The PDK used here is ASAP7 with modified .lib files: the timing, capacitance and power values were changed, while the .lef, .gds and wire RC files are unchanged. All results below are for the modified .lib, and differ from what the original PDK gives.

### src/rtl/headercap_pkg.sv
// Shared header-capture constants: field lengths, the concatenated key width
// and the statistics counter width.
package headercap_pkg;

  localparam int MAC_LEN      = 48;
  localparam int IPV4_LEN     = 32;
  localparam int L4_PORT_LEN  = 16;
  localparam int ETHTYPE_LEN  = 16;
  localparam int IP_LEN_LEN   = 16;
  localparam int IP_PROTO_LEN = 8;

  // Key = dst/src MAC, src/dst IPv4, src/dst L4 port, EtherType, IP length, IP protocol.
  localparam int CONCAT_WIDTH = 2 * MAC_LEN + 2 * IPV4_LEN + 2 * L4_PORT_LEN
                              + ETHTYPE_LEN + IP_LEN_LEN + IP_PROTO_LEN;

  localparam int STATS_W = 32;

endpackage

### src/rtl/header_arbiter_rr_picker.sv
// Combinational round-robin picker: rotates the request vector by ptr using a
// double-width shift, then priority-encodes the lowest set bit.
module rr_picker #(
  parameter  int NUM_PORTS = 4,
  localparam int PORT_W    = $clog2(NUM_PORTS)
) (
  input  logic [NUM_PORTS-1:0] req,
  input  logic [PORT_W-1:0]    ptr,
  output logic [NUM_PORTS-1:0] gnt,
  output logic [PORT_W-1:0]    gnt_idx,
  output logic                 any
);

  localparam logic [PORT_W:0] NP = (PORT_W + 1)'(NUM_PORTS);

  logic [2*NUM_PORTS-1:0] dbl;
  logic [NUM_PORTS-1:0]   rot;
  logic [PORT_W-1:0]      off;
  logic [PORT_W:0]        sum;

  assign dbl = {req, req} >> ptr;
  assign rot = dbl[NUM_PORTS-1:0];
  assign any = |req;

  // Descending scan so the lowest set bit (closest to ptr) wins.
  always_comb begin
    off = '0;
    for (int i = NUM_PORTS - 1; i >= 0; i--) begin
      if (rot[i]) off = PORT_W'(i);
    end
  end

  always_comb begin
    sum = {1'b0, ptr} + {1'b0, off};
    if (sum >= NP) sum = sum - NP;
  end

  assign gnt_idx = sum[PORT_W-1:0];

  for (genvar gi = 0; gi < NUM_PORTS; gi++) begin : g_gnt
    assign gnt[gi] = any && (gnt_idx == PORT_W'(gi));
  end

endmodule

### src/rtl/header_arbiter.sv
// Round-robin merge of per-port header keys onto one registered key bus.
// Define HEADER_ARB_STATS_EN to add per-port saturating grant counters.
module header_arbiter
  import headercap_pkg::*;
#(
  parameter  int NUM_PORTS    = 4,
  parameter  int CONCAT_WIDTH = headercap_pkg::CONCAT_WIDTH,
  localparam int PORT_W       = $clog2(NUM_PORTS)
) (
  input  logic                           clk,
  input  logic                           reset,
`ifdef HEADER_ARB_STATS_EN
  input  logic [PORT_W-1:0]              stats_sel,
  output logic [STATS_W-1:0]             stats_count,
`endif
  input  logic [NUM_PORTS*CONCAT_WIDTH-1:0] in_concat,
  input  logic [NUM_PORTS-1:0]           in_valid,
  output logic [NUM_PORTS-1:0]           in_ready,
  output logic [CONCAT_WIDTH-1:0]        key_data,
  output logic [PORT_W-1:0]              key_port,
  output logic                           key_valid,
  input  logic                           key_ready
);

  localparam logic [PORT_W-1:0] LAST_PORT = PORT_W'(NUM_PORTS - 1);

  logic [CONCAT_WIDTH-1:0] key_data_q, key_data_d;
  logic [PORT_W-1:0]       key_port_q, key_port_d;
  logic                    key_valid_q, key_valid_d;
  logic [PORT_W-1:0]       rr_ptr_q, rr_ptr_d;

  logic [NUM_PORTS-1:0] pick_gnt;
  logic [PORT_W-1:0]    pick_idx;
  logic                 pick_any;
  logic                 can_load;
  logic                 grant;

  rr_picker #(.NUM_PORTS(NUM_PORTS)) u_picker (
    .req     (in_valid),
    .ptr     (rr_ptr_q),
    .gnt     (pick_gnt),
    .gnt_idx (pick_idx),
    .any     (pick_any)
  );

  assign can_load = !key_valid_q || key_ready;
  // Reset blocks grants so nothing is consumed from a source while clearing.
  assign grant    = can_load && pick_any && !reset;
  assign in_ready = grant ? pick_gnt : '0;

  always_comb begin
    key_data_d  = key_data_q;
    key_port_d  = key_port_q;
    key_valid_d = key_valid_q;
    rr_ptr_d    = rr_ptr_q;
    if (grant) begin
      key_data_d  = in_concat[pick_idx*CONCAT_WIDTH +: CONCAT_WIDTH];
      key_port_d  = pick_idx;
      key_valid_d = 1'b1;
      rr_ptr_d    = (pick_idx == LAST_PORT) ? '0 : pick_idx + 1'b1;
    end else if (key_ready) begin
      key_valid_d = 1'b0;
    end
  end

  always_ff @(posedge clk) begin
    if (reset) begin
      key_data_q  <= '0;
      key_port_q  <= '0;
      key_valid_q <= 1'b0;
      rr_ptr_q    <= '0;
    end else begin
      key_data_q  <= key_data_d;
      key_port_q  <= key_port_d;
      key_valid_q <= key_valid_d;
      rr_ptr_q    <= rr_ptr_d;
    end
  end

  assign key_data  = key_data_q;
  assign key_port  = key_port_q;
  assign key_valid = key_valid_q;

`ifdef HEADER_ARB_STATS_EN
  localparam logic [PORT_W:0] NP = (PORT_W + 1)'(NUM_PORTS);

  logic [STATS_W-1:0] cnt_w [NUM_PORTS];
  logic [STATS_W-1:0] stats_count_q;

  for (genvar gi = 0; gi < NUM_PORTS; gi++) begin : g_cnt
    logic [STATS_W-1:0] cnt_q;

    always_ff @(posedge clk) begin
      if (reset) begin
        cnt_q <= '0;
      end else if (grant && (pick_idx == PORT_W'(gi)) && (cnt_q != '1)) begin
        cnt_q <= cnt_q + 1'b1;
      end
    end

    assign cnt_w[gi] = cnt_q;
  end

  always_ff @(posedge clk) begin
    if (reset) begin
      stats_count_q <= '0;
    end else begin
      stats_count_q <= ({1'b0, stats_sel} < NP) ? cnt_w[stats_sel] : '0;
    end
  end

  assign stats_count = stats_count_q;
`endif

endmodule

### config.mk
export PLATFORM = asap7
export DESIGN_NAME = header_arbiter
export DESIGN_NICKNAME = d
export VERILOG_FILES = /design/src/rtl/headercap_pkg.sv /design/src/rtl/header_arbiter_rr_picker.sv /design/src/rtl/header_arbiter.sv
export SDC_FILE = /design/constraint.sdc
export NUM_CORES = 1
export LEC_CHECK = 0
export ABC_AREA = 1
export BC_NLDM_LIB_FILES = /design/modified/asap7sc7p5t_AO_RVT_FF_nldm_211120.lib /design/modified/asap7sc7p5t_INVBUF_RVT_FF_nldm_220122.lib /design/modified/asap7sc7p5t_OA_RVT_FF_nldm_211120.lib /design/modified/asap7sc7p5t_SIMPLE_RVT_FF_nldm_211120.lib /design/modified/asap7sc7p5t_SEQ_RVT_FF_nldm_220123.lib
export BUFFER_PORTS_ARGS = -buffer_cell BUFx4_ASAP7_75t_R
export CELL_PAD_IN_SITES_DETAIL_PLACEMENT = 1
export CELL_PAD_IN_SITES_GLOBAL_PLACEMENT = 2
export CORE_AREA = 1 1 39.5 39.7
export CORNER = BC
export DETAILED_ROUTE_END_ITERATION = 8
export DIE_AREA = 0 0 40.5 40.7
export PLACE_DENSITY_LB_ADDON = 0.1
export SYNTH_ARGS = -nofsm -noshare
export SYNTH_HDL_FRONTEND = slang
export SYNTH_SLANG_ARGS = --single-unit
### constraint.sdc
# times in ps, capacitances in fF
create_clock -name clk -period 360 [get_ports clk]
set_clock_uncertainty 10 [all_clocks]
set_input_delay 18 -clock clk [delete_from_list [all_inputs] [get_ports clk]]
set_output_delay 18 -clock clk [all_outputs]
set_load 0.5 [all_outputs]
### asap7_excerpts/config.mk
# Excerpt of asap7/config.mk
# The design's config.mk overrides what is set with ?=.
export DONT_USE_CELLS          = *x1p*_ASAP7* *xp*_ASAP7*
export DONT_USE_CELLS          += SDF* ICG*
export PLACE_DENSITY ?= 0.60
export MIN_ROUTING_LAYER       ?= M2
export MIN_CLK_ROUTING_LAYER   ?= M4
export MAX_ROUTING_LAYER       ?= M7
### asap7_excerpts/tech.lef
# Excerpt of asap7/lef/asap7_tech_1x_201209.lef
LAYER M2
  TYPE ROUTING ;
  DIRECTION HORIZONTAL ;
  WIDTH 0.018 ;
  PITCH 0.045 0.036 ;
END M2
LAYER M3
  TYPE ROUTING ;
  DIRECTION VERTICAL ;
  PITCH 0.036 ;
  WIDTH 0.018 ;
END M3
LAYER M4
  TYPE ROUTING ;
  DIRECTION HORIZONTAL ;
  PITCH 0.048 ;
  WIDTH 0.024 ;
END M4
LAYER M5
  TYPE ROUTING ;
  DIRECTION VERTICAL ;
  PITCH 0.048 ;
  WIDTH 0.024 ;
END M5
LAYER M6
  TYPE ROUTING ;
  DIRECTION HORIZONTAL ;
  PITCH 0.064 ;
  WIDTH 0.032 ;
END M6
LAYER M7
  TYPE ROUTING ;
  DIRECTION VERTICAL ;
  PITCH 0.064 ;
  WIDTH 0.032 ;
  TYPE ROUTING ;
  DIRECTION VERTICAL ;
END M7
# Excerpt of asap7/lef/asap7sc7p5t_28_R_1x_220121a.lef
SITE asap7sc7p5t
  CLASS CORE ;
  SIZE 0.054 BY 0.270 ;
END asap7sc7p5t
### asap7_excerpts/setRC.tcl
# Excerpt of asap7/setRC.tcl
# Resistance in kohm and capacitance in fF, per um of wire. Final timing uses extracted values instead.
set_layer_rc -layer M2 -resistance 4.62311E-02 -capacitance 1.84542E-01
set_layer_rc -layer M3 -resistance 3.63251E-02 -capacitance 1.53955E-01
set_layer_rc -layer M4 -resistance 2.03083E-02 -capacitance 1.89434E-01
set_layer_rc -layer M5 -resistance 1.93005E-02 -capacitance 1.71593E-01
set_layer_rc -layer M6 -resistance 1.18619E-02 -capacitance 1.76146E-01
set_layer_rc -layer M7 -resistance 1.25311E-02 -capacitance 1.47030E-01
set_wire_rc -signal -resistance 3.23151E-02 -capacitance 1.73323E-01
set_wire_rc -clock -resistance 5.13971E-02 -capacitance 1.44549E-01
### asap7_excerpts/modified/cells.lib
/* modified .lib (not the original values) */
/* An excerpt, not the whole library; the values are the modified ones that the flow read. Cells:
   for some kinds of gate, the type with the most total area after synthesis (run 1). Some cells of
   the worst setup path after layout (run 1) are included. Delay tables are given for some arcs of
   that path, cut to the rows and columns near its slews and loads. The other tables are samples,
   cut to their first index points. Units and nominal conditions, the same in each file, are given
   once. Other cells, attributes and tables are omitted. */
/* /design/modified/asap7sc7p5t_AO_RVT_FF_nldm_211120.lib (modified) */
library (asap7sc7p5t_AO_RVT_FF_nldm_211120) {
  delay_model : table_lookup;
  capacitive_load_unit (1,ff);
  leakage_power_unit : "1pW";
  time_unit : "1ps";
  voltage_unit : "1V";
  nom_voltage : 0.77;
  lu_table_template (delay_template_7x7_x1) {
    variable_1 : input_net_transition;
    variable_2 : total_output_net_capacitance;
  }
  power_lut_template (power_template_7x7_x1) {
    variable_1 : input_transition_time;
    variable_2 : total_output_net_capacitance;
  }
  cell (AOI21x1_ASAP7_75t_R) {
    area : 0.11664;
    leakage_power () {
      value : 64.6341;
    }
    pin (Y) {
      direction : output;
      function : "(!A1 * !B) + (!A2 * !B)";
      timing () {
        related_pin : "A2";
        timing_sense : negative_unate;
        timing_type : combinational;
        cell_rise (delay_template_7x7_x1) {
          index_1 ("5, 10");
          index_2 ("0.36, 0.72");
          values ( \
            "5.09666, 5.83348", \
            "5.97947, 6.7571" \
          );
        }
      }
      internal_power () {
        related_pin : "B";
        when : "(!A1 * !A2)";
        rise_power (power_template_7x7_x1) {
          index_1 ("5, 10, 20");
          index_2 ("0.36, 0.72, 1.44");
          values ( \
            "0.302064, 0.306511, 0.311133", \
            "0.296981, 0.299448, 0.3038", \
            "0.300928, 0.301811, 0.303395" \
          );
        }
      }
    }
    pin (A1) {
      direction : input;
      capacitance : 1.71091;
      rise_capacitance : 1.68813;
      fall_capacitance : 1.71091;
    }
    pin (A2) {
      direction : input;
      capacitance : 1.50388;
      rise_capacitance : 1.5026;
      fall_capacitance : 1.50388;
    }
    pin (B) {
      direction : input;
      capacitance : 1.71344;
      rise_capacitance : 1.71344;
      fall_capacitance : 1.71;
    }
  }
}
/* /design/modified/asap7sc7p5t_INVBUF_RVT_FF_nldm_220122.lib (modified) */
library (asap7sc7p5t_INVBUF_RVT_FF_nldm_211120) {
  lu_table_template (delay_template_7x7_x1) {
    variable_1 : input_net_transition;
    variable_2 : total_output_net_capacitance;
  }
  cell (BUFx12f_ASAP7_75t_R) {
    area : 0.26244;
    pin (Y) {
      direction : output;
      function : "A";
      timing () {
        related_pin : "A";
        timing_sense : positive_unate;
        timing_type : combinational;
        cell_fall (delay_template_7x7_x1) {
          index_1 ("20, 40");
          index_2 ("11.52, 23.04, 46.08");
          values ( \
            "19.3715, 22.4437, 27.8458", \
            "23.9994, 27.1733, 32.6695" \
          );
        }
      }
    }
    pin (A) {
      direction : input;
      capacitance : 2.31556;
      rise_capacitance : 2.31556;
      fall_capacitance : 2.31125;
    }
  }
  cell (BUFx2_ASAP7_75t_R) {
    area : 0.0729;
    leakage_power () {
      value : 125.249;
    }
    pin (Y) {
      direction : output;
      function : "A";
    }
    pin (A) {
      direction : input;
      capacitance : 0.513567;
      rise_capacitance : 0.513567;
      fall_capacitance : 0.513268;
    }
  }
  cell (INVx1_ASAP7_75t_R) {
    area : 0.04374;
    leakage_power () {
      value : 31.3116;
    }
    pin (Y) {
      direction : output;
      function : "!A";
    }
    pin (A) {
      direction : input;
      capacitance : 0.663205;
      rise_capacitance : 0.663168;
      fall_capacitance : 0.663205;
    }
  }
  cell (INVx2_ASAP7_75t_R) {
    area : 0.05832;
    pin (Y) {
      direction : output;
      function : "!A";
      timing () {
        related_pin : "A";
        timing_sense : negative_unate;
        timing_type : combinational;
        cell_rise (delay_template_7x7_x1) {
          index_1 ("10, 20, 40");
          index_2 ("1.44, 2.88, 5.76");
          values ( \
            "5.21028, 7.07929, 10.2342", \
            "6.85493, 9.34821, 13.1463", \
            "9.11174, 12.4094, 17.5629" \
          );
        }
      }
    }
    pin (A) {
      direction : input;
      capacitance : 1.28084;
      rise_capacitance : 1.27991;
      fall_capacitance : 1.28084;
    }
  }
}
/* /design/modified/asap7sc7p5t_OA_RVT_FF_nldm_211120.lib (modified) */
library (asap7sc7p5t_OA_RVT_FF_nldm_211120) {
  lu_table_template (delay_template_7x7_x1) {
    variable_1 : input_net_transition;
    variable_2 : total_output_net_capacitance;
  }
  power_lut_template (power_template_7x7_x1) {
    variable_1 : input_transition_time;
    variable_2 : total_output_net_capacitance;
  }
  cell (OAI21x1_ASAP7_75t_R) {
    area : 0.11664;
    leakage_power () {
      value : 78.7542;
    }
    pin (Y) {
      direction : output;
      function : "(!A1 * !A2) + (!B)";
      timing () {
        related_pin : "A2";
        timing_sense : negative_unate;
        timing_type : combinational;
        cell_fall (delay_template_7x7_x1) {
          index_1 ("5, 10");
          index_2 ("1.44, 2.88, 5.76");
          values ( \
            "7.9303, 10.9571, 16.9426", \
            "8.9678, 12.0106, 18.0224" \
          );
        }
      }
      internal_power () {
        related_pin : "B";
        when : "(!A1 * A2)";
        rise_power (power_template_7x7_x1) {
          index_1 ("5, 10, 20");
          index_2 ("0.72, 1.44, 2.88");
          values ( \
            "0.412465, 0.42044, 0.431532", \
            "0.402909, 0.407722, 0.417891", \
            "0.403023, 0.406676, 0.410481" \
          );
        }
      }
    }
    pin (A1) {
      direction : input;
      capacitance : 1.2516;
      rise_capacitance : 1.2516;
      fall_capacitance : 1.23717;
    }
    pin (A2) {
      direction : input;
      capacitance : 1.08971;
      rise_capacitance : 1.08839;
      fall_capacitance : 1.08971;
    }
    pin (B) {
      direction : input;
      capacitance : 1.39268;
      rise_capacitance : 1.39205;
      fall_capacitance : 1.39268;
    }
  }
}
/* /design/modified/asap7sc7p5t_SIMPLE_RVT_FF_nldm_211120.lib (modified) */
library (asap7sc7p5t_SIMPLE_RVT_FF_nldm_250407) {
  lu_table_template (delay_template_7x7) {
    variable_1 : input_net_transition;
    variable_2 : total_output_net_capacitance;
  }
  cell (AND2x2_ASAP7_75t_R) {
    area : 0.08748;
    pin (Y) {
      direction : output;
      function : "(A * B)";
      timing () {
        related_pin : "A";
        timing_sense : positive_unate;
        timing_type : combinational;
        cell_fall (delay_template_7x7) {
          index_1 ("5, 10, 20");
          index_2 ("1.44, 2.88, 5.76");
          values ( \
            "11.5353, 13.2952, 16.2866", \
            "12.862, 14.622, 17.617", \
            "15.4562, 17.217, 20.2153" \
          );
        }
      }
    }
    pin (A) {
      direction : input;
      capacitance : 0.548561;
      rise_capacitance : 0.548561;
      fall_capacitance : 0.537609;
    }
    pin (B) {
      direction : input;
      capacitance : 0.559701;
      rise_capacitance : 0.558855;
      fall_capacitance : 0.559701;
    }
  }
  cell (AND3x1_ASAP7_75t_R) {
    area : 0.08748;
    cell_leakage_power : 82.5373;
    leakage_power () {
      value : 82.5373;
    }
    pin (Y) {
      direction : output;
      function : "(A * B * C)";
    }
    pin (A) {
      direction : input;
      capacitance : 0.633722;
      rise_capacitance : 0.632849;
      fall_capacitance : 0.633722;
    }
    pin (B) {
      direction : input;
      capacitance : 0.594074;
      rise_capacitance : 0.594074;
      fall_capacitance : 0.583238;
    }
    pin (C) {
      direction : input;
      capacitance : 0.626054;
      rise_capacitance : 0.626054;
      fall_capacitance : 0.614474;
    }
  }
  cell (NAND2x1_ASAP7_75t_R) {
    area : 0.08748;
    cell_leakage_power : 81.0553;
    leakage_power () {
      value : 81.0553;
    }
    pin (Y) {
      direction : output;
      function : "(!A) + (!B)";
      timing () {
        related_pin : "A";
        timing_sense : negative_unate;
        timing_type : combinational;
        cell_rise (delay_template_7x7) {
          index_1 ("5, 10, 20");
          index_2 ("0.72, 1.44, 2.88");
          values ( \
            "8.68553, 10.9281, 15.2872", \
            "10.5213, 12.7772, 17.166", \
            "13.7696, 16.4538, 21.0157" \
          );
        }
      }
    }
    pin (A) {
      direction : input;
      capacitance : 1.43504;
      rise_capacitance : 1.43504;
      fall_capacitance : 1.39026;
    }
    pin (B) {
      direction : input;
      capacitance : 1.43713;
      rise_capacitance : 1.43499;
      fall_capacitance : 1.43713;
    }
  }
  cell (NOR2x1_ASAP7_75t_R) {
    area : 0.08748;
    cell_leakage_power : 54.5888;
    leakage_power () {
      value : 54.5888;
    }
    pin (Y) {
      direction : output;
      function : "(!A * !B)";
      timing () {
        related_pin : "A";
        timing_sense : negative_unate;
        timing_type : combinational;
        cell_rise (delay_template_7x7) {
          index_1 ("5, 10");
          index_2 ("0.72, 1.44");
          values ( \
            "7.2763, 9.30214", \
            "8.58328, 10.6738" \
          );
        }
      }
    }
    pin (A) {
      direction : input;
      capacitance : 1.38359;
      rise_capacitance : 1.33699;
      fall_capacitance : 1.38359;
    }
    pin (B) {
      direction : input;
      capacitance : 1.40232;
      rise_capacitance : 1.40232;
      fall_capacitance : 1.39983;
    }
  }
  cell (OR4x1_ASAP7_75t_R) {
    area : 0.10206;
    cell_leakage_power : 86.7284;
    leakage_power () {
      value : 86.7284;
    }
    pin (Y) {
      direction : output;
      function : "(A) + (B) + (C) + (D)";
      timing () {
        related_pin : "A";
        timing_sense : positive_unate;
        timing_type : combinational;
        cell_rise (delay_template_7x7) {
          index_1 ("5, 10, 20");
          index_2 ("0.72, 1.44, 2.88");
          values ( \
            "9.86772, 11.9051, 15.7262", \
            "11.2776, 13.3175, 17.1497", \
            "13.2212, 15.3017, 19.1665" \
          );
        }
      }
    }
    pin (A) {
      direction : input;
      capacitance : 0.663499;
      rise_capacitance : 0.663499;
      fall_capacitance : 0.661934;
    }
    pin (B) {
      direction : input;
      capacitance : 0.619781;
      rise_capacitance : 0.608165;
      fall_capacitance : 0.619781;
    }
    pin (C) {
      direction : input;
      capacitance : 0.618457;
      rise_capacitance : 0.605663;
      fall_capacitance : 0.618457;
    }
    pin (D) {
      direction : input;
      capacitance : 0.636747;
      rise_capacitance : 0.622837;
      fall_capacitance : 0.636747;
    }
  }
  cell (XOR2x2_ASAP7_75t_R) {
    area : 0.16038;
    cell_leakage_power : 222.385;
    leakage_power () {
      value : 222.385;
    }
    pin (Y) {
      direction : output;
      function : "(A * !B) + (!A * B)";
      timing () {
        related_pin : "A";
        timing_sense : non_unate;
        timing_type : combinational;
        cell_fall (delay_template_7x7) {
          index_1 ("10, 20");
          index_2 ("2.88, 5.76, 11.52");
          values ( \
            "24.2316, 28.7209, 36.5324", \
            "27.5945, 32.0807, 39.8868" \
          );
        }
      }
    }
    pin (A) {
      direction : input;
      capacitance : 1.03566;
      rise_capacitance : 0.955468;
      fall_capacitance : 1.03566;
    }
    pin (B) {
      direction : input;
      capacitance : 1.12501;
      rise_capacitance : 1.12501;
      fall_capacitance : 1.11821;
    }
  }
}
/* /design/modified/asap7sc7p5t_SEQ_RVT_FF_nldm_220123.lib (modified) */
library (asap7sc7p5t_SEQ_RVT_FF_nldm_220123) {
  lu_table_template (delay_template_7x7) {
    variable_1 : input_net_transition;
    variable_2 : total_output_net_capacitance;
  }
  power_lut_template (passive_power_template_7x1) {
    variable_1 : input_transition_time;
  }
  cell (DFFHQNx1_ASAP7_75t_R) {
    area : 0.2916;
    leakage_power () {
      value : 235.089;
    }
    pin (QN) {
      direction : output;
      function : "IQN";
    }
    pin (CLK) {
      direction : input;
      capacitance : 0.485469;
      rise_capacitance : 0.481228;
      fall_capacitance : 0.485469;
      internal_power () {
        when : "(!D * !QN)";
        fall_power (passive_power_template_7x1) {
          index_1 ("5, 10");
          values ( \
            "0.620447, 0.615439" \
          );
        }
      }
    }
    pin (D) {
      direction : input;
      capacitance : 0.577855;
      rise_capacitance : 0.577855;
      fall_capacitance : 0.575908;
    }
    ff (IQN,IQNN) {
      clocked_on : "CLK";
      next_state : "!D";
    }
  }
  cell (DFFHQNx2_ASAP7_75t_R) {
    area : 0.30618;
    pin (QN) {
      direction : output;
      function : "IQN";
      timing () {
        related_pin : "CLK";
        timing_sense : non_unate;
        timing_type : rising_edge;
        cell_fall (delay_template_7x7) {
          index_1 ("5, 10, 20, 40");
          index_2 ("1.44, 2.88, 5.76");
          values ( \
            "31.5276, 34.7556, 39.908", \
            "32.7485, 35.9745, 41.1283", \
            "34.9085, 38.1339, 43.2873", \
            "38.0331, 41.2559, 46.4061" \
          );
        }
      }
    }
    pin (CLK) {
      direction : input;
      capacitance : 0.485422;
      rise_capacitance : 0.481196;
      fall_capacitance : 0.485422;
    }
    pin (D) {
      direction : input;
      capacitance : 0.578044;
      rise_capacitance : 0.578044;
      fall_capacitance : 0.576072;
    }
    ff (IQN,IQNN) {
      clocked_on : "CLK";
      next_state : "!D";
    }
  }
}
# results with the modified .lib
**Use of the excerpt's cells after synthesis (run 1)**

Cells by type:

| cell | number | area (um^2) |
|---|---|---|
| DFFHQNx1 | 237 | 69.109 |
| AOI21x1 | 485 | 56.570 |
| OAI21x1 | 475 | 55.404 |
| NAND2x1 | 450 | 39.366 |
| INVx1 | 493 | 21.564 |
| BUFx2 | 187 | 13.632 |
| AND3x1 | 23 | 2.012 |
| AND2x2 | 18 | 1.575 |
| NOR2x1 | 6 | 0.525 |
| XOR2x2 | 3 | 0.481 |
| INVx2 | 3 | 0.175 |
| OR4x1 | 1 | 0.102 |
| other types (11) | 527 | 47.516 |
| all cells | 2908 | 308.032 |

**Slew, load and delay along the final worst setup path (run 1)**

With extracted wires. A load is pins plus wire; the timer also models wire resistance, so a delay can differ from the table's value at that load.

- Kind: flip-flop to flip-flop
- Clock arrival at the launching flip-flop: 69.5 ps

Arc by arc:

| cell | pins | edge in and out | wire delay to the input (ps) | input transition (ps) | load (fF) | arc delay (ps) | arrival at the output (ps) |
|---|---|---|---|---|---|---|---|
| DFFHQNx2 | CLK to QN | rise to fall | 0.0 | 11.8 | 5.18 | 40.2 | 109.8 |
| BUFx6f | A to Y | fall to fall | 0.4 | 22.3 | 5.49 | 19.0 | 129.2 |
| AND2x2 | A to Y | fall to fall | 0.4 | 9.2 | 4.46 | 15.9 | 145.4 |
| OAI21x1 | A1 to Y | fall to rise | 0.4 | 12.0 | 0.63 | 9.8 | 155.5 |
| AND2x2 | A to Y | rise to rise | 0.0 | 11.4 | 2.80 | 14.2 | 169.7 |
| OAI21x1 | A2 to Y | rise to fall | 0.2 | 9.8 | 3.30 | 12.7 | 182.6 |
| AND3x4 | B to Y | fall to fall | 0.3 | 20.1 | 30.65 | 24.9 | 207.8 |
| INVx2 | A to Y | fall to rise | 3.8 | 38.4 | 1.71 | 9.5 | 221.2 |
| XOR2x2 | A to Y | rise to fall | 0.1 | 11.5 | 6.09 | 29.3 | 250.6 |
| BUFx12f | A to Y | fall to fall | 0.3 | 22.0 | 22.76 | 20.3 | 271.3 |
| BUFx24 | A to Y | fall to fall | 5.9 | 24.9 | 79.32 | 26.2 | 303.3 |
| AO21x1 | B to Y | fall to fall | 63.8 | 201.7 | 0.60 | 28.0 | 395.0 |
| BUFx2 | A to Y | fall to fall | 0.0 | 7.7 | 1.64 | 15.1 | 410.2 |
| AOI21x1 | A2 to Y | fall to rise | 0.1 | 7.9 | 0.55 | 6.0 | 416.3 |
| BUFx2 | A to Y | rise to rise | 0.0 | 7.7 | 0.62 | 12.9 | 429.2 |

- Arrival time: 429.3 ps
- Data required time: 415.3 ps
- Path slack: -14.0 ps

# results with the modified .lib
==> results.txt, run 1 <==
----------------------------------------------------
[Setup path]
  Crit path cell chain ... BUFx6f > AND2x2 > OAI21x1 > AND2x2 > OAI21x1 > AND3x4 > INVx2 > XOR2x2 > BUFx12f > BUFx24 > AO21x1 > BUFx2 > AOI21x1 > BUFx2
  Kind of cell with the highest combined delay on the critical path ... buffers and inverters
  Endpoint required time on the critical path ... 415 ps
  Type of element launching the critical path ... flip-flop
  Logic depth of the worst register-to-register path ... 14
  Cell with the largest stage delay on the worst path ... DFFHQNx2_ASAP7_75t_R
  Kind of critical path ... reg2reg
  Buffers plus inverters on the worst setup path ... 6
  Source of the worst register-to-register timing path ... rr_ptr_q[0]
  Critical Path Start ... rr_ptr_q[0]
  Worst path max stage delay ... 40 ps
  Crit Path Max Fanout ... 54
  Number of logic stages on the critical path including buffering ... 14
  Arrival time of data at the critical path endpoint ... 429 ps
  Worst Setup End Kind ... flip-flop

[Clock network]
  Buffer levels on the longest clock path ... 3
  TritonCTS sink count ... 237
  Root Driver ... BUFx8_ASAP7_75t_R
  CTS H-Tree Depth ... 1
  TritonCTS clock tree ... done
  TritonCTS Buffers ... 19
  Clk pin slew, worst setup/hold paths ... 14 ps
  Clk Latency, worst-skew pair ... 70 ps

[Yosys]
  Most frequently used cell type in the post-synthesis netlist ... INVx1_ASAP7_75t_R
  FFs w/ async S/R, synth ... 0%
  Post-synthesis cell count ... 2,908
  Number of distinct library cells after synthesis ... 23
  Sequential-to-total area share from yosys stat ... 22.4%
  Post-synth net total ... 3,843
  Count of state elements after synthesis ... 237
  Top cells by area, synth ... DFFHQNx1_ASAP7_75t_R, AOI21x1_ASAP7_75t_R, OAI21x1_ASAP7_75t_R
  Most instantiated cells after synthesis ... INVx1_ASAP7_75t_R, AOI21x1_ASAP7_75t_R, OAI21x1_ASAP7_75t_R
  Main synth FF type ... DFFHQNx1_ASAP7_75t_R
  Cell type with the largest total area after synthesis ... DFFHQNx1_ASAP7_75t_R
  Mapped Area ... 308 um2
  Warning count from the yosys run ... 1
  Top cell type's share of synthesized area ... 22.4%
  Average instance area after synthesis ... 0.106 um2

[Cells and area]
  Antenna cell count ... 0
  Area used by multi-input combinational logic ... 196 um2
  Finished layout cell area ... 584 um2
  Final-layout fill cell count ... 10,600
  Register area ... 69.1 um2
  Share of post-route cells with drive strength above 1 ... 55.9%
  Area growth from synthesis to final layout ... 89.7%
  Final nets ... 6,865

[STA]
  Slew @ Worst Pin ... 318 ps
  Maximum achievable frequency ... 2670 MHz
  Max_slew headroom ... 0.654%
  Final setup violation count ... 6
  Ratio of final minimum period to clock period ... 104%
  Clock period minus worst slack ... 374 ps
  Hold Worst Slack ... -29.1 ps
  Fin. Hold Viols ... 206
  Final critical-path setup slack ... -14.0 ps
  Number of pins with negative max-slew slack in the final report ... 0

[Route]
  DRC violations left ... 0
  WL/cell ... 2.70 um
  Drt initial violations ... 308
  Number of search-and-repair iterations in the first detailed-routing pass ... 4
  Vias after detailed routing ... 38,800
  Final ANT Viol Nets ... 0
  Via count normalized by instance count ... 6.16
  Wirelength, routed ... 17,000 um

[Run]
  Max-cap violations ... 0

[Die]
  Row cnt ... 143
  I/O pin total ... 1,174
  Area of the core region ... 1480 um2
  DIE AREA ... 1650 um2
  Chip Height ... 40.7 um
  Die boundary width ... 40.5 um
  Starting Density ... 20.8%

[Power]
  Worst ir drop on vdd ... 10.1 mV
  Comb power frac ... 85.3%
  Switching share of total power ... 56.5%
  Power share of the sequential group ... 9.4%
  PwrDens ... 25,000 nW/um2
  Net load switching power ... 0.00825 W
  Total leakage power ... 463 nW
  Clock group share of total power ... 5.2%
  Power Internal ... 0.00636 W

[Run status]
  Run status ... finished with violations
  Violations in the final reports ... negative hold slack, negative setup slack

[Global routing]
  Combined global-route utilization of all metal layers ... 11.6%
  Vias in the first global route ... 33,800
  Largest net degree at the start of global routing ... 81
  Wire length of the first global-routing pass ... 22,700 um
  Global route total overflow ... 0

[Placed design]
  Routability congestion estimate ... 0.588
  Area after DPL ... 436 um2
  Buffers on Ports ... 1,173
  Pre-CTS worst setup slack ... 21.1 ps
  Detail Placement HPWL ... 13,200 um

[Hold path]
  Beginning of the worst hold path ... in_concat[828]
  Cell depth of the worst hold path ... 4
  Path class of the lowest-slack min-delay path ... in2reg

----------------------------------------------------
cell usage in the layout (no fill, tap or decap):
cell                  instances
BUFx2_ASAP7_75t_R          1931
BUFx4_ASAP7_75t_R          1172
INVx1_ASAP7_75t_R           492
AOI21x1_ASAP7_75t_R         485
OAI21x1_ASAP7_75t_R         475
NAND2x1_ASAP7_75t_R         450
AO21x1_ASAP7_75t_R          449
DFFHQNx1_ASAP7_75t_R        236
BUFx3_ASAP7_75t_R            91
BUFx6f_ASAP7_75t_R           62
AND3x1_ASAP7_75t_R           22
AND2x2_ASAP7_75t_R           18
BUFx16f_ASAP7_75t_R          18
NOR2x1_ASAP7_75t_R            6
BUFx4f_ASAP7_75t_R            5
BUFx24_ASAP7_75t_R            5
INVx2_ASAP7_75t_R             4
XOR2x2_ASAP7_75t_R            3
INVx4_ASAP7_75t_R             3
BUFx8_ASAP7_75t_R             3
AO32x1_ASAP7_75t_R            1
OA21x2_ASAP7_75t_R            1
INVx3_ASAP7_75t_R             1
NOR3x1_ASAP7_75t_R            1
AND3x4_ASAP7_75t_R            1
OR4x1_ASAP7_75t_R             1
NOR2x2_ASAP7_75t_R            1
BUFx5_ASAP7_75t_R             1
BUFx12f_ASAP7_75t_R           1
DFFHQNx2_ASAP7_75t_R          1
logic make-up after synthesis:
kind of cell,share of synthesized area [%]
AO/OA/AOI/OAI,49.2
XOR/XNOR,0.156
buffers and inverters,14.0
flip-flops,22.4
AND/OR/NAND/NOR,14.2
stage by stage:
stage	instances	TNS [ps]	power, W	utilization [%]
finish	6298	-25.6	0.0146	39.4
global route	6298	-53.2	0.0153	39.4
CTS	5243	0	0.0134	34.1
detailed placement	4332	0	0.0116	29.4
global placement	4332	0	0.0116	29.4
floorplan	2908	0	0.00936	-
final cells by class:
type	instances	area share, %
Tap cell	358	1.79
Timing Repair Buffer	3261	48.0
Inverter	497	3.74
Multi-Input combinational cell	1914	33.5
Clock buffer	28	1.12
Sequential cell	237	11.8
Clock inverter	3	0.0399
worst register-to-register path: cells and delay by family, from the launching register on:
family / cells / stage delay (ps)
xor gates and xnor gates: 1 / 29
DFF: 1 / 40
and+or+nand+nor: 3 / 56
buffers and inverters: 6 / 113
AOI/OAI and AO/OA: 4 / 121
worst paths after layout:
check | to | slack [ps]
max reg2reg | key_data[15] | -14
min | key_data[132] | -29
min reg2reg | key_port[0] | 24
max | key_data[15] | -14
power by group through the flow:
stage | combinational [W] | clock, W | sequential [W]
after floorplan | 0.00798 | 0 | 0.00138
after global placement | 0.0102 | 0 | 0.00141
after detailed placement | 0.0102 | 0 | 0.00141
after CTS | 0.0113 | 0.000792 | 0.00139
after global routing | 0.0131 | 0.000822 | 0.00139
final | 0.0125 | 0.000765 | 0.00138
routing by layer:
| metal | vias up | GRT usage, % | share of wire, % | wire [um] |
|---|---|---|---|---|
| M1 | 15500 | - | - | - |
| M2 | 20500 | 24.0 | 37 | 6350 |
| M3 | 2136 | 20.0 | 43 | 7230 |
| M4 | 706 | 7.43 | 12 | 1980 |
| M5 | 4 | 6.49 | 8.2 | 1400 |
| M6 | 4 | 0.0892 | 0.077 | 13 |
| M7 | - | 0 | 0.035 | 6 |
flip-flops by register name (all words and copies together), names as in the netlist:
name,count
rr_ptr_q,2
key_data,232
key_port,2
key_valid,1
what timing repair did:
item | in CTS | in global routing
endpoints found under the hold margin | 237 | 235
resized for setup | 0 | 10
pin swaps | 3 | 5
hold buffers | 877 | 1050
setup buffers | 3 | 4
setup endpoints to repair | 3 | 78
Note: power is estimated with default switching activity, not from simulation.
==> run 2: changes to the inputs <==
Clock period 360 ps to 330 ps, I/O delays scaled along.
# results with the modified .lib
==> results.txt, run 2 (same netlist as run 1, synthesis figures left out) <==
----------------------------------------------------
[Run status]
  Run status ... finished with violations
  Violations in the final reports ... negative hold slack, negative setup slack

[Setup path]
  Number of logic stages on the critical path including buffering ... 16
  Most used cell, CP ... OAI21x1_ASAP7_75t_R
  Kind of cell with the highest combined delay on the critical path ... buffers and inverters
  Buffers plus inverters on the worst setup path ... 7
  Worst Setup End Kind ... flip-flop
  Crit path cell chain ... BUFx6f > AND2x2 > OAI21x1 > AND2x2 > OAI21x1 > AND3x4 > BUFx6f > BUFx3 > BUFx4f > OAI21x1 > OAI21x1 > BUFx2 > AOI21x1 > BUFx2 > AO21x1 > BUFx2
  Crit Path Max Fanout ... 36
  Endpoint of the worst register-to-register path ... key_data[211]
  Logic depth of the worst register-to-register path ... 16
  Cell with the largest stage delay on the worst path ... DFFHQNx2_ASAP7_75t_R
  Type of element launching the critical path ... flip-flop
  Source of the worst register-to-register timing path ... rr_ptr_q[0]
  Endpoint required time on the critical path ... 386 ps
  Kind of critical path ... reg2reg
  Arrival time of data at the critical path endpoint ... 389 ps
  Register-to-register setup slack ... -3 ps
  Worst path max stage delay ... 42 ps

[Clock network]
  CTS H-Tree Depth ... 1
  Buffer levels on the longest clock path ... 3
  Clk Latency, worst-skew pair ... 70 ps
  TritonCTS Buffers ... 19
  TritonCTS clock tree ... done
  Root Driver ... BUFx8_ASAP7_75t_R
  Clk pin slew, worst setup/hold paths ... 13 ps
  TritonCTS sink count ... 237

[STA]
  Slew @ Worst Pin ... 266 ps
  Max_slew headroom ... 16.9%
  Final setup violation count ... 3
  Number of pins with negative max-slew slack in the final report ... 0
  RSZ-0062 raised after global routing ... yes
  Hold Worst Slack ... -33.0 ps
  Fin. Hold Viols ... 225
  Final critical-path setup slack ... -2.81 ps
  Total Neg Setup Slack ... -5.86 ps
  Clock period minus worst slack ... 333 ps
  Maximum achievable frequency ... 3000 MHz
  Ratio of final minimum period to clock period ... 101%

[Placed design]
  Detail Placement HPWL ... 13,400 um
  Count of placed standard cells including taps ... 4,332
  Buffers on Ports ... 1,173
  Area after DPL ... 437 um2
  Routability congestion estimate ... 0.592

[Cells and area]
  Final-layout fill cell count ... 10,700
  Commonest non-fill, non-tap cells in the layout ... BUFx2_ASAP7_75t_R, BUFx4_ASAP7_75t_R, INVx1_ASAP7_75t_R
  Share of post-route cells with drive strength above 1 ... 56.3%
  Final Instance Count excl. Fillers ... 6,328
  Register area ... 69.1 um2
  Fraction of the core area covered by cells at the end of the flow ... 39.7%
  Antenna cell count ... 0
  Largest register FFs ... 232
  Area used by multi-input combinational logic ... 196 um2
  Area growth from synthesis to final layout ... 91.4%
  Finished layout cell area ... 590 um2
  Final nets ... 6,893
  Most frequent standard cell in the layout excluding fill and tap cells ... BUFx2_ASAP7_75t_R

[Global routing]
  Vias in the first global route ... 34,100
  Wire length of the first global-routing pass ... 22,800 um
  Combined global-route utilization of all metal layers ... 11.7%
  Largest net degree at the start of global routing ... 60
  Global route total overflow ... 0

[Die]
  Chip Height ... 40.7 um
  Row cnt ... 143
  Die boundary width ... 40.5 um
  DIE AREA ... 1650 um2
  I/O pin total ... 1,174
  Area of the core region ... 1480 um2
  Starting Density ... 20.8%

[Route]
  Vias after detailed routing ... 39,300
  Drt initial violations ... 287
  Via count normalized by instance count ... 6.21
  Number of search-and-repair iterations in the first detailed-routing pass ... 4
  WL/cell ... 2.73 um
  Wirelength, routed ... 17,300 um
  Final ANT Viol Nets ... 0
  DRC violations left ... 0

[Power]
  PwrDens ... 26,700 nW/um2
  Total leakage power ... 470 nW
  Worst ir drop on vdd ... 12.8 mV

[Hold path]
  Path class of the lowest-slack min-delay path ... in2reg
  Endpoint of the worst hold-timing path ... key_data[100]
  Cell depth of the worst hold path ... 5
  Beginning of the worst hold path ... in_concat[100]

[Run]
  Max-cap violations ... 0

----------------------------------------------------
-- run 2: cell count changes in the layout (fill, tap and decap cells not counted), sizes merged --
cell	previous run	this run
BUF	3289	3313
INV	500	506
-- run 2: worst max-delay path by stage --
stage                            from             to
final                     rr_ptr_q[0]  key_data[211]
after global routing      rr_ptr_q[0]  key_data[211]
after CTS                 rr_ptr_q[0]    in_ready[1]
after detailed placement  rr_ptr_q[0]   key_data[84]
after global placement    rr_ptr_q[0]   key_data[41]
after floorplan           rr_ptr_q[0]    in_ready[1]
-- run 2: worst min-delay path, stage by stage --
cell	delay (ps)
BUFx4_ASAP7_75t_R	17
OAI21x1_ASAP7_75t_R	5
OAI21x1_ASAP7_75t_R	7
AOI21x1_ASAP7_75t_R	8
AOI21x1_ASAP7_75t_R	6
-- run 2: metal layers --
layer,wire [um],GRT usage (%),up-vias
M5,1370,6.54,10
M2,6470,24.5,20900
M1,-,-,15500
M4,1970,7.05,730
M6,0,0,0
M3,7450,20.1,2179
M7,0,0,-
-- run 2: power breakdown --
| part | internal (W) | switching [W] |
|---|---|---|
| clock | 0.000368 | 0.000473 |
| combinational | 0.00506 | 0.00834 |
| sequential | 0.00134 | 0.000172 |
-- run 2: through the flow --
step | hold WS [ps] | setup slack [ps] | power (W)
2_1_floorplan | 20.6 | 56.7 | 0.0102
3_3_place_gp | 23.2 | 26.8 | 0.0126
3_5_place_dp | 23.9 | 25.2 | 0.0126
4_1_cts | -47.8 | 0.582 | 0.0145
5_1_grt | -40.0 | -10.5 | 0.0165
6_report | -33.0 | -2.81 | 0.0158
-- run 2: timing repair --
| item | in CTS | in global routing |
|---|---|---|
| setup buffers | 11 | 17 |
| gates resized for setup | 8 | 42 |
| pin swaps | 4 | 10 |
| hold buffers | 878 | 1055 |
| hold endpoints to repair | 236 | 233 |
| endpoints found under the setup margin | 4 | 44 |
| cloned | 0 | 3 |
-- run 2: area by class of cell --
| cell class | count | area share, % |
|---|---|---|
| Tap cell | 358 | 1.77 |
| Timing Repair Buffer | 3289 | 48.3 |
| Inverter | 497 | 3.71 |
| Sequential cell | 237 | 11.7 |
| Clock inverter | 9 | 0.109 |
| Multi-Input combinational cell | 1914 | 33.3 |
| Clock buffer | 24 | 1.04 |
